==> src/rtl/yacc_sb_writeback_unpacker_if.sv <==
// ----------------------------------------------------------------------------
// yacc_sb_writeback_unpacker_if
//
// Purpose:
//   Bundles the two valid/ready streams of the superblock write-back unpacker.
//   The input stream carries one evicted superblock from the replacement logic.
//   The output stream carries one uncompressed 64-byte block toward memory.
//
// Signals:
//   in_valid / in_ready   superblock handshake
//   in_index              set index of the evicted line
//   in_sbtag              superblock tag: [SBTAG_W-1:4] address tag, [3:0] ids/presence
//   in_cf                 compression class (00 none, 01 /2, 10 /4, 11 illegal)
//   in_half_vld           half-valid bits, used for class 01 only
//   in_data               packed superblock data
//   out_valid / out_ready block handshake
//   out_addr              full block address {tag, index, blockId, 6'b0}
//   out_data              uncompressed block, zero-extended
//   out_last              final block of the current superblock
//
// Modports:
//   master  producer/consumer side (replacement logic + memory port)
//   slave   the unpacker itself
// ----------------------------------------------------------------------------
interface yacc_sb_writeback_unpacker_if #(
    parameter int DATA_W  = 512,
    parameter int SBTAG_W = 25,
    parameter int IDX_W   = 3
);
    logic               in_valid;
    logic               in_ready;
    logic [IDX_W-1:0]   in_index;
    logic [SBTAG_W-1:0] in_sbtag;
    logic [1:0]         in_cf;
    logic [1:0]         in_half_vld;
    logic [DATA_W-1:0]  in_data;

    logic               out_valid;
    logic               out_ready;
    logic [31:0]        out_addr;
    logic [DATA_W-1:0]  out_data;
    logic               out_last;

    modport master (
        output in_valid, in_index, in_sbtag, in_cf, in_half_vld, in_data, out_ready,
        input  in_ready, out_valid, out_addr, out_data, out_last
    );

    modport slave (
        input  in_valid, in_index, in_sbtag, in_cf, in_half_vld, in_data, out_ready,
        output in_ready, out_valid, out_addr, out_data, out_last
    );
endinterface

==> src/rtl/yacc_sb_writeback_unpacker.sv <==
// ----------------------------------------------------------------------------
// yacc_sb_writeback_unpacker
//
// Purpose:
//   Write-back side of the YACC compressed cache. Accepts one evicted
//   superblock, works out which compressed slots hold live blocks, and emits
//   each live block as an uncompressed, zero-extended 64-byte line with its
//   full 32-bit block address.
//
// Ports:
//   clock       rising-edge clock
//   reset_n     synchronous, active-low reset
//   bus         slave side of yacc_sb_writeback_unpacker_if (both streams)
//   wb_count    total blocks handed to memory (wraps)
//   drop_count  superblocks accepted with nothing to emit (saturates)
// ----------------------------------------------------------------------------
module yacc_sb_writeback_unpacker #(
    parameter int DATA_W  = 512,
    parameter int SBTAG_W = 25,
    parameter int IDX_W   = 3
) (
    input  logic                              clock,
    input  logic                              reset_n,
    yacc_sb_writeback_unpacker_if.slave       bus,
    output logic [31:0]                       wb_count,
    output logic [15:0]                       drop_count
);

    localparam int HALF_W = DATA_W / 2;
    localparam int QUAD_W = DATA_W / 4;

    typedef enum logic {
        IDLE,
        EMIT
    } state_t;

    state_t             r_state;
    logic [IDX_W-1:0]   r_index;
    logic [SBTAG_W-1:0] r_sbtag;
    logic [1:0]         r_cf;
    logic [DATA_W-1:0]  r_data;
    logic [3:0]         r_mask;

    logic               r_in_ready;
    logic               r_out_valid;
    logic [31:0]        r_out_addr;
    logic [DATA_W-1:0]  r_out_data;
    logic               r_out_last;
    logic [31:0]        r_wb_count;
    logic [15:0]        r_drop_count;

    logic [3:0]         w_acc_mask;
    logic [3:0]         w_next_mask;

    // Index of the lowest pending slot; slots are always emitted in
    // ascending order, so this is the slot currently on the output.
    function automatic logic [1:0] lowSlot(input logic [3:0] mask);
        if (mask[0])      return 2'd0;
        else if (mask[1]) return 2'd1;
        else if (mask[2]) return 2'd2;
        else              return 2'd3;
    endfunction

    // Block address of the lowest pending slot. Class 01 keeps the ids of
    // both halves in the tag; class 10 uses the slot number as the id.
    function automatic logic [31:0] slotAddr(
        input logic [3:0]         mask,
        input logic [1:0]         cf,
        input logic [SBTAG_W-1:0] sbtag,
        input logic [IDX_W-1:0]   index
    );
        logic [1:0] k;
        logic [1:0] blockId;
        k = lowSlot(mask);
        case (cf)
            2'b01:   blockId = (k == 2'd0) ? sbtag[1:0] : sbtag[3:2];
            2'b10:   blockId = k;
            default: blockId = sbtag[3:2];
        endcase
        return {sbtag[SBTAG_W-1:4], index, blockId, 6'b0};
    endfunction

    // Uncompressed payload of the lowest pending slot, zero-extended.
    function automatic logic [DATA_W-1:0] slotData(
        input logic [3:0]        mask,
        input logic [1:0]        cf,
        input logic [DATA_W-1:0] data
    );
        logic [1:0] k;
        k = lowSlot(mask);
        case (cf)
            2'b01: begin
                if (k == 2'd0) return {{(DATA_W-HALF_W){1'b0}}, data[HALF_W-1:0]};
                else           return {{(DATA_W-HALF_W){1'b0}}, data[DATA_W-1:HALF_W]};
            end
            2'b10: begin
                case (k)
                    2'd0:    return {{(DATA_W-QUAD_W){1'b0}}, data[QUAD_W-1:0]};
                    2'd1:    return {{(DATA_W-QUAD_W){1'b0}}, data[2*QUAD_W-1:QUAD_W]};
                    2'd2:    return {{(DATA_W-QUAD_W){1'b0}}, data[3*QUAD_W-1:2*QUAD_W]};
                    default: return {{(DATA_W-QUAD_W){1'b0}}, data[DATA_W-1:3*QUAD_W]};
                endcase
            end
            default: return data;
        endcase
    endfunction

    // A slot is the last one when it is the only bit left in the mask.
    function automatic logic isSingle(input logic [3:0] mask);
        return (mask != 4'd0) && ((mask & (mask - 4'd1)) == 4'd0);
    endfunction

    // Slot mask of the superblock on the input, by compression class.
    // Class 11 is illegal and produces an empty mask so it is dropped.
    always_comb begin
        w_acc_mask = 4'b0000;
        case (bus.in_cf)
            2'b00:   w_acc_mask = 4'b0001;
            2'b01:   w_acc_mask = {2'b00, bus.in_half_vld[1], bus.in_half_vld[0]};
            2'b10:   w_acc_mask = bus.in_sbtag[3:0];
            default: w_acc_mask = 4'b0000;
        endcase
    end

    // Mask after the current slot is retired: clear the lowest set bit.
    assign w_next_mask = r_mask & (r_mask - 4'd1);

    // Main FSM. IDLE accepts a superblock and either drops it or preloads
    // the first slot onto the registered outputs; EMIT presents slots one
    // at a time and preloads the next slot on each handshake so outputs are
    // stable under backpressure.
    always_ff @(posedge clock) begin
        if (!reset_n) begin
            r_state      <= IDLE;
            r_index      <= '0;
            r_sbtag      <= '0;
            r_cf         <= 2'b00;
            r_data       <= '0;
            r_mask       <= 4'b0000;
            r_in_ready   <= 1'b1;
            r_out_valid  <= 1'b0;
            r_out_addr   <= 32'd0;
            r_out_data   <= '0;
            r_out_last   <= 1'b0;
            r_wb_count   <= 32'd0;
            r_drop_count <= 16'd0;
        end else begin
            case (r_state)
                IDLE: begin
                    if (bus.in_valid) begin
                        r_index <= bus.in_index;
                        r_sbtag <= bus.in_sbtag;
                        r_cf    <= bus.in_cf;
                        r_data  <= bus.in_data;
                        r_mask  <= w_acc_mask;
                        if (w_acc_mask != 4'b0000) begin
                            r_state     <= EMIT;
                            r_in_ready  <= 1'b0;
                            r_out_valid <= 1'b1;
                            r_out_addr  <= slotAddr(w_acc_mask, bus.in_cf, bus.in_sbtag, bus.in_index);
                            r_out_data  <= slotData(w_acc_mask, bus.in_cf, bus.in_data);
                            r_out_last  <= isSingle(w_acc_mask);
                        end else if (r_drop_count != 16'hFFFF) begin
                            r_drop_count <= r_drop_count + 16'd1;
                        end
                    end
                end
                EMIT: begin
                    if (bus.out_ready) begin
                        r_wb_count <= r_wb_count + 32'd1;
                        r_mask     <= w_next_mask;
                        if (w_next_mask == 4'b0000) begin
                            r_state     <= IDLE;
                            r_in_ready  <= 1'b1;
                            r_out_valid <= 1'b0;
                            r_out_last  <= 1'b0;
                        end else begin
                            r_out_addr <= slotAddr(w_next_mask, r_cf, r_sbtag, r_index);
                            r_out_data <= slotData(w_next_mask, r_cf, r_data);
                            r_out_last <= isSingle(w_next_mask);
                        end
                    end
                end
                default: begin
                    r_state <= IDLE;
                end
            endcase
        end
    end

    assign bus.in_ready  = r_in_ready;
    assign bus.out_valid = r_out_valid;
    assign bus.out_addr  = r_out_addr;
    assign bus.out_data  = r_out_data;
    assign bus.out_last  = r_out_last;
    assign wb_count      = r_wb_count;
    assign drop_count    = r_drop_count;

endmodule

==> src/flat_wrapper.sv <==
// flat-port wrapper written by rule: the top's interface ports become plain ports
module yacc_sb_writeback_unpacker_flat 
#(
    parameter int DATA_W  = 512,
    parameter int SBTAG_W = 25,
    parameter int IDX_W   = 3
)
  (clock, reset_n, wb_count, drop_count, bus_in_valid, bus_in_index, bus_in_sbtag, bus_in_cf, bus_in_half_vld, bus_in_data, bus_out_ready, bus_in_ready, bus_out_valid, bus_out_addr, bus_out_data, bus_out_last);
  yacc_sb_writeback_unpacker_if #(.DATA_W(DATA_W), .SBTAG_W(SBTAG_W), .IDX_W(IDX_W)) bus_i ();
  input  logic clock;
  input  logic reset_n;
  output logic [31:0] wb_count;
  output logic [15:0] drop_count;
  input wire logic [$bits(bus_i.in_valid)-1:0] bus_in_valid;
  input wire logic [$bits(bus_i.in_index)-1:0] bus_in_index;
  input wire logic [$bits(bus_i.in_sbtag)-1:0] bus_in_sbtag;
  input wire logic [$bits(bus_i.in_cf)-1:0] bus_in_cf;
  input wire logic [$bits(bus_i.in_half_vld)-1:0] bus_in_half_vld;
  input wire logic [$bits(bus_i.in_data)-1:0] bus_in_data;
  input wire logic [$bits(bus_i.out_ready)-1:0] bus_out_ready;
  output wire logic [$bits(bus_i.in_ready)-1:0] bus_in_ready;
  output wire logic [$bits(bus_i.out_valid)-1:0] bus_out_valid;
  output wire logic [$bits(bus_i.out_addr)-1:0] bus_out_addr;
  output wire logic [$bits(bus_i.out_data)-1:0] bus_out_data;
  output wire logic [$bits(bus_i.out_last)-1:0] bus_out_last;
  assign bus_i.in_valid = bus_in_valid;
  assign bus_i.in_index = bus_in_index;
  assign bus_i.in_sbtag = bus_in_sbtag;
  assign bus_i.in_cf = bus_in_cf;
  assign bus_i.in_half_vld = bus_in_half_vld;
  assign bus_i.in_data = bus_in_data;
  assign bus_i.out_ready = bus_out_ready;
  assign bus_in_ready = bus_i.in_ready;
  assign bus_out_valid = bus_i.out_valid;
  assign bus_out_addr = bus_i.out_addr;
  assign bus_out_data = bus_i.out_data;
  assign bus_out_last = bus_i.out_last;
  yacc_sb_writeback_unpacker #(.DATA_W(DATA_W), .SBTAG_W(SBTAG_W), .IDX_W(IDX_W)) u_core (.clock(clock), .reset_n(reset_n), .bus(bus_i), .wb_count(wb_count), .drop_count(drop_count));
endmodule
==> config.mk <==
export PLATFORM = ihp-sg13g2
export DESIGN_NAME = yacc_sb_writeback_unpacker_flat
export DESIGN_NICKNAME = d
export VERILOG_FILES = /design/src/rtl/yacc_sb_writeback_unpacker_if.sv /design/src/rtl/yacc_sb_writeback_unpacker.sv /design/src/flat_wrapper.sv
export SDC_FILE = /design/constraint.sdc
export NUM_CORES = 2
export LEC_CHECK = 0
export BUFFER_PORTS_ARGS = -buffer_cell sg13g2_buf_2
export CELL_PAD_IN_SITES_DETAIL_PLACEMENT = 0
export CELL_PAD_IN_SITES_GLOBAL_PLACEMENT = 1
export CORE_MARGIN = 20
export CORE_UTILIZATION = 45
export DETAILED_ROUTE_END_ITERATION = 8
export PLACE_DENSITY = 0.89
export SLEW_MARGIN = 0
export SYNTH_ARGS = -nofsm -noshare
export SYNTH_HDL_FRONTEND = slang
export SYNTH_SLANG_ARGS = --single-unit
export TNS_END_PERCENT = 100
==> constraint.sdc <==
create_clock -name clock -period 1.7 [get_ports clock]
set_input_delay 0.17 -clock clock [delete_from_list [all_inputs] [get_ports clock]]
set_output_delay 0.17 -clock clock [all_outputs]
set_load 0.02 [all_outputs]
==> reports/metrics.csv <==
stage,metric,value,unit
outcome,result of the run,finished with violations,
outcome,violated checks,max-fanout violations,
timing,ratio of final minimum period to clock period,98.54,%
clocking,TritonCTS Sinks,1134,
cells_and_area,area grow syn2layout,35.60,%
timing,Post-Route Skew,0.01241,ns
synth,most frequent cell after synthesis,sg13g2_nand2_1,
timing,final-report max-slew violation count,0,
setup_path,crit path DAT,1.98,ns
synth,cell taking the most area after synthesis,sg13g2_dfrbpq_1,
setup_path,kind of critical path,register to register,
floorplanning,starting density of the core,45.61,%
clocking,CTS tree,built,
placement,post-placement setup slack,-0.3155,ns
timing,final setup slack of the worst path,0.02490,ns
synth,top cells by area in the synthesized netlist,"sg13g2_dfrbpq_1 48%, sg13g2_nand2_1 12%, sg13g2_a21oi_1 6.1%, sg13g2_a22oi_1 5.2%, sg13g2_nand3_1 4.0%",
synth,Cell variety after synth,38,
floorplanning,Placeable Area,255800,um^2
setup_path,CP startpoint kind,register,
timing,Highest Clock Rate,597.0,MHz
global_route,number of antenna violations at the first check in global routing,2,
clocking,library cell used as clock root buffer,sg13g2_buf_16,
route,initial drt markers,6518,
global_route,aggregate global-route resource usage,16.65,%
global_route,vias in the first global route,69030,
cells_and_area,multi-input combinational cell area,51560,um^2
timing,setup tns final,0,ns
floorplanning,Die Outline Area,301600,um^2
synth,top post-synthesis cells by count,"1,906 x sg13g2_nand2_1, 1,134 x sg13g2_dfrbpq_1, 784 x sg13g2_a21oi_1",
setup_path,cell class contributing the biggest share of worst-path delay,buffers and inverters,
cells_and_area,fraction of final layout cells sized beyond drive strength 1,17.14,%
timing,max-fanout violation count,1,
timing,minimum clock period,1.675,ns
setup_path,Worst setup endpoint,u_core.bus.out_data[75],
route,Detailed Routing Iterations Pass 1,8,
cells_and_area,FF/Latch Area,55560,um^2
setup_path,CP max-delay cell,sg13g2_buf_4,
setup_path,number of cells on the critical path,10,
setup_path,peak per-stage delay on the critical path,0.22,ns
synth,fraction of the yosys area taken by sequential cells,47.63,%
synth,Synthesis Warnings,1,
setup_path,WP buf/inv,4,
clocking,level count of the clock H-tree,5,
synth,top-area cell type share of the netlist area,47.63,%
floorplanning,die height,549.2,um
setup_path,required time at the endpoint of the critical path,2.01,ns
setup_path,Reg2Reg Depth,10,
placement,estimated wirelength of the detail-placed design,316000,um
placement,global placement routability congestion,0.6421,
setup_path,largest fanout on the critical path,8,
hold_path,worst min path class,primary input to register,
route,residual DRC count,0,
timing,number of setup violations in the final report,0,
clocking,"Reg clk slew, reported paths",0.03,ns
synth,average cell area after synthesis,15.58,um^2
setup_path,cells along the critical path,a21o_1 > a21oi_1 > nand2b_2 > o21ai_1 > buf_4 > buf_8 > buf_4 > buf_1 > nand3_1 > a21oi_1,
setup_path,startpoint of the worst-slack reg-to-reg timing path,u_core.r_mask[1],
timing,number of hold violations in the final report,0,
synth,post-synthesis register bit count,1134,
global_route,remaining global-route overflow,0,
synth,ys flop type,sg13g2_dfrbpq_1,
synth,number of instances in the synthesized netlist,7486,
global_route,pin count of the biggest net entering global routing,17,
timing,max_slew headroom,82.75,%
setup_path,capturing element type of the critical path,register,
global_route,first-pass GRT wire length,579200,um
timing,worst hold slack after final layout,0.1110,ns
power,leakage component of the power,7307,nW
placement,total instance count after detailed placement,10320,
power,Pwr Density,482.6,nW/um^2
cells_and_area,filler-free cell count of the finished design,11080,
cells_and_area,number of fill cells in the layout,12610,
power,Tot Pwr,76.35,mW
route,sum of routed wire length over all layers,406600,um
synth,netlist area before placement,116700,um^2
setup_path,endpoint of the worst-slack reg-to-reg timing path,u_core.bus.out_data[75],
setup_path,"setup slack, reg-to-reg",0.02,ns
power,IR Drop Worst-Case VDD,35.85,mV
flow_run,number of max-cap violations,0,
clocking,Num CTS Buffers,191,
setup_path,startpoint of the worst setup timing path,u_core.r_mask[1],
clocking,clock latency at the later pin of the worst-skew pair,0.44,ns
floorplanning,tapcells inserted,0,
placement,input/output buffers,1136,
route,Post-DRT Antenna Nets,0,
floorplanning,Site Rows,133,
route,mean number of vias per cell,6.528,
clocking,buffer levels on the longest clock path,4,
route,Vias,72300,
timing,RSZ-0062 raised after global routing,yes,
floorplanning,Top Ports,1143,
timing,Slew @ Worst Pin,0.4324,ns
floorplanning,width of the die,549.2,um
route,average routed wire per standard cell,36.71,um
cells_and_area,net count reported at finish,11610,
==> worst min path at each step <==
| stage | start | end | depth (start not counted) |
|---|---|---|---|
| global route | bus_in_sbtag[3] | u_core.r_sbtag[3] | 4 |
| finish | bus_in_sbtag[3] | u_core.r_sbtag[3] | 4 |
| global placement | u_core.bus.out_data[119] | u_core.bus.out_data[119] | 2 |
| floorplan | bus_in_data[0] | u_core.r_data[0] | 2 |
| CTS | bus_in_half_vld[1] | u_core.r_mask[1] | 4 |
| detailed placement | u_core.bus.out_data[238] | u_core.bus.out_data[238] | 2 |
==> cells in the final DEF, fill, tap and decap left out, types with 371 or more instances in the layout <==
master,instances
sg13g2_nand3_1,513
sg13g2_nand2_1,1905
sg13g2_nor2_1,371
sg13g2_tiehi,1134
sg13g2_dlygate4sd3_1,541
sg13g2_buf_2,1395
sg13g2_dfrbpq_1,1130
sg13g2_a21oi_1,777
sg13g2_buf_1,878
sg13g2_a22oi_1,561
==> area by class of cell <==
class                   count  area share, %
diodes                      1       0.003441
flip-flops and latches   1134          35.12
clock inverters             1       0.004588
clock buffers             205          5.878
tie cells                1140          5.230
multi-input cells        5493          32.59
inverters                  36         0.1250
repair buffers           3065          21.04
==> timing repair <==
| item | CTS | global route |
|---|---|---|
| setup buffers | 3 | 4 |
| hold endpoints to repair | 998 | 0 |
| setup endpoints to repair | 197 | 322 |
| pin swaps | 4 | 20 |
| resized for setup | 21 | 86 |
| hold buffers | 541 | 0 |
==> flip-flops by register name (all words and copies together) (netlist names), 2 cells and up <==
register and count:
u_core.r_cf 2, u_core.wb_count 32, u_core.r_mask 4, u_core.r_sbtag 23, u_core.drop_count 16, u_core.r_index 3, u_core.bus.out_addr 26, u_core.r_data 512
u_core.bus.out_data 512
==> report_power, final <==
group	total, mW	internal [mW]	switching [mW]
Clock	26.5	17.5	8.97
Sequential	39.4	38.4	1.06
Combinational	10.4	4.20	6.19
Total	76.3	60.1	16.2
==> tightest hold or removal path: stages <==
cell and delay [ns]:
sg13g2_buf_2 0.08, sg13g2_buf_1 0.14, sg13g2_nand2_1 0.06, sg13g2_a21oi_1 0.05
==> metal layers <==
layer   global-route usage (%)  share of wire, %  vias to the layer above  wire length (um)
Metal1                       -                 -                    33580                 -
Metal2                   37.69                45                    34290            182100
Metal3                   28.31                47                     4279            191600
Metal4                   1.497               7.8                      158             31610
Metal5                 0.05448              0.31                        -              1272
==> kinds of logic (layout without fill, tap and decap cells) <==
family / Yosys count / after routing / synth area share (%)
other: 2 / 1141 / 0.01244
AO/OA/AOI/OAI: 1760 / 1760 / 16.02
flip-flops: 1134 / 1134 / 47.63
AND/OR/NAND/NOR: 3458 / 3458 / 23.93
buffers and inverters: 857 / 3307 / 8.275
XOR/XNOR: 46 / 46 / 0.5724
multiplexers: 229 / 229 / 3.562
==> metrics by stage <==
step           instance area (um^2)  utilization (%)
3_5_place_dp                 139500            54.55
6_report                     158200            61.84
4_1_cts                      157800            61.68
2_1_floorplan                124900                -
5_1_grt                      158200            61.84
3_3_place_gp                 139500            54.53
Note: power is estimated with default switching activity, not from simulation.
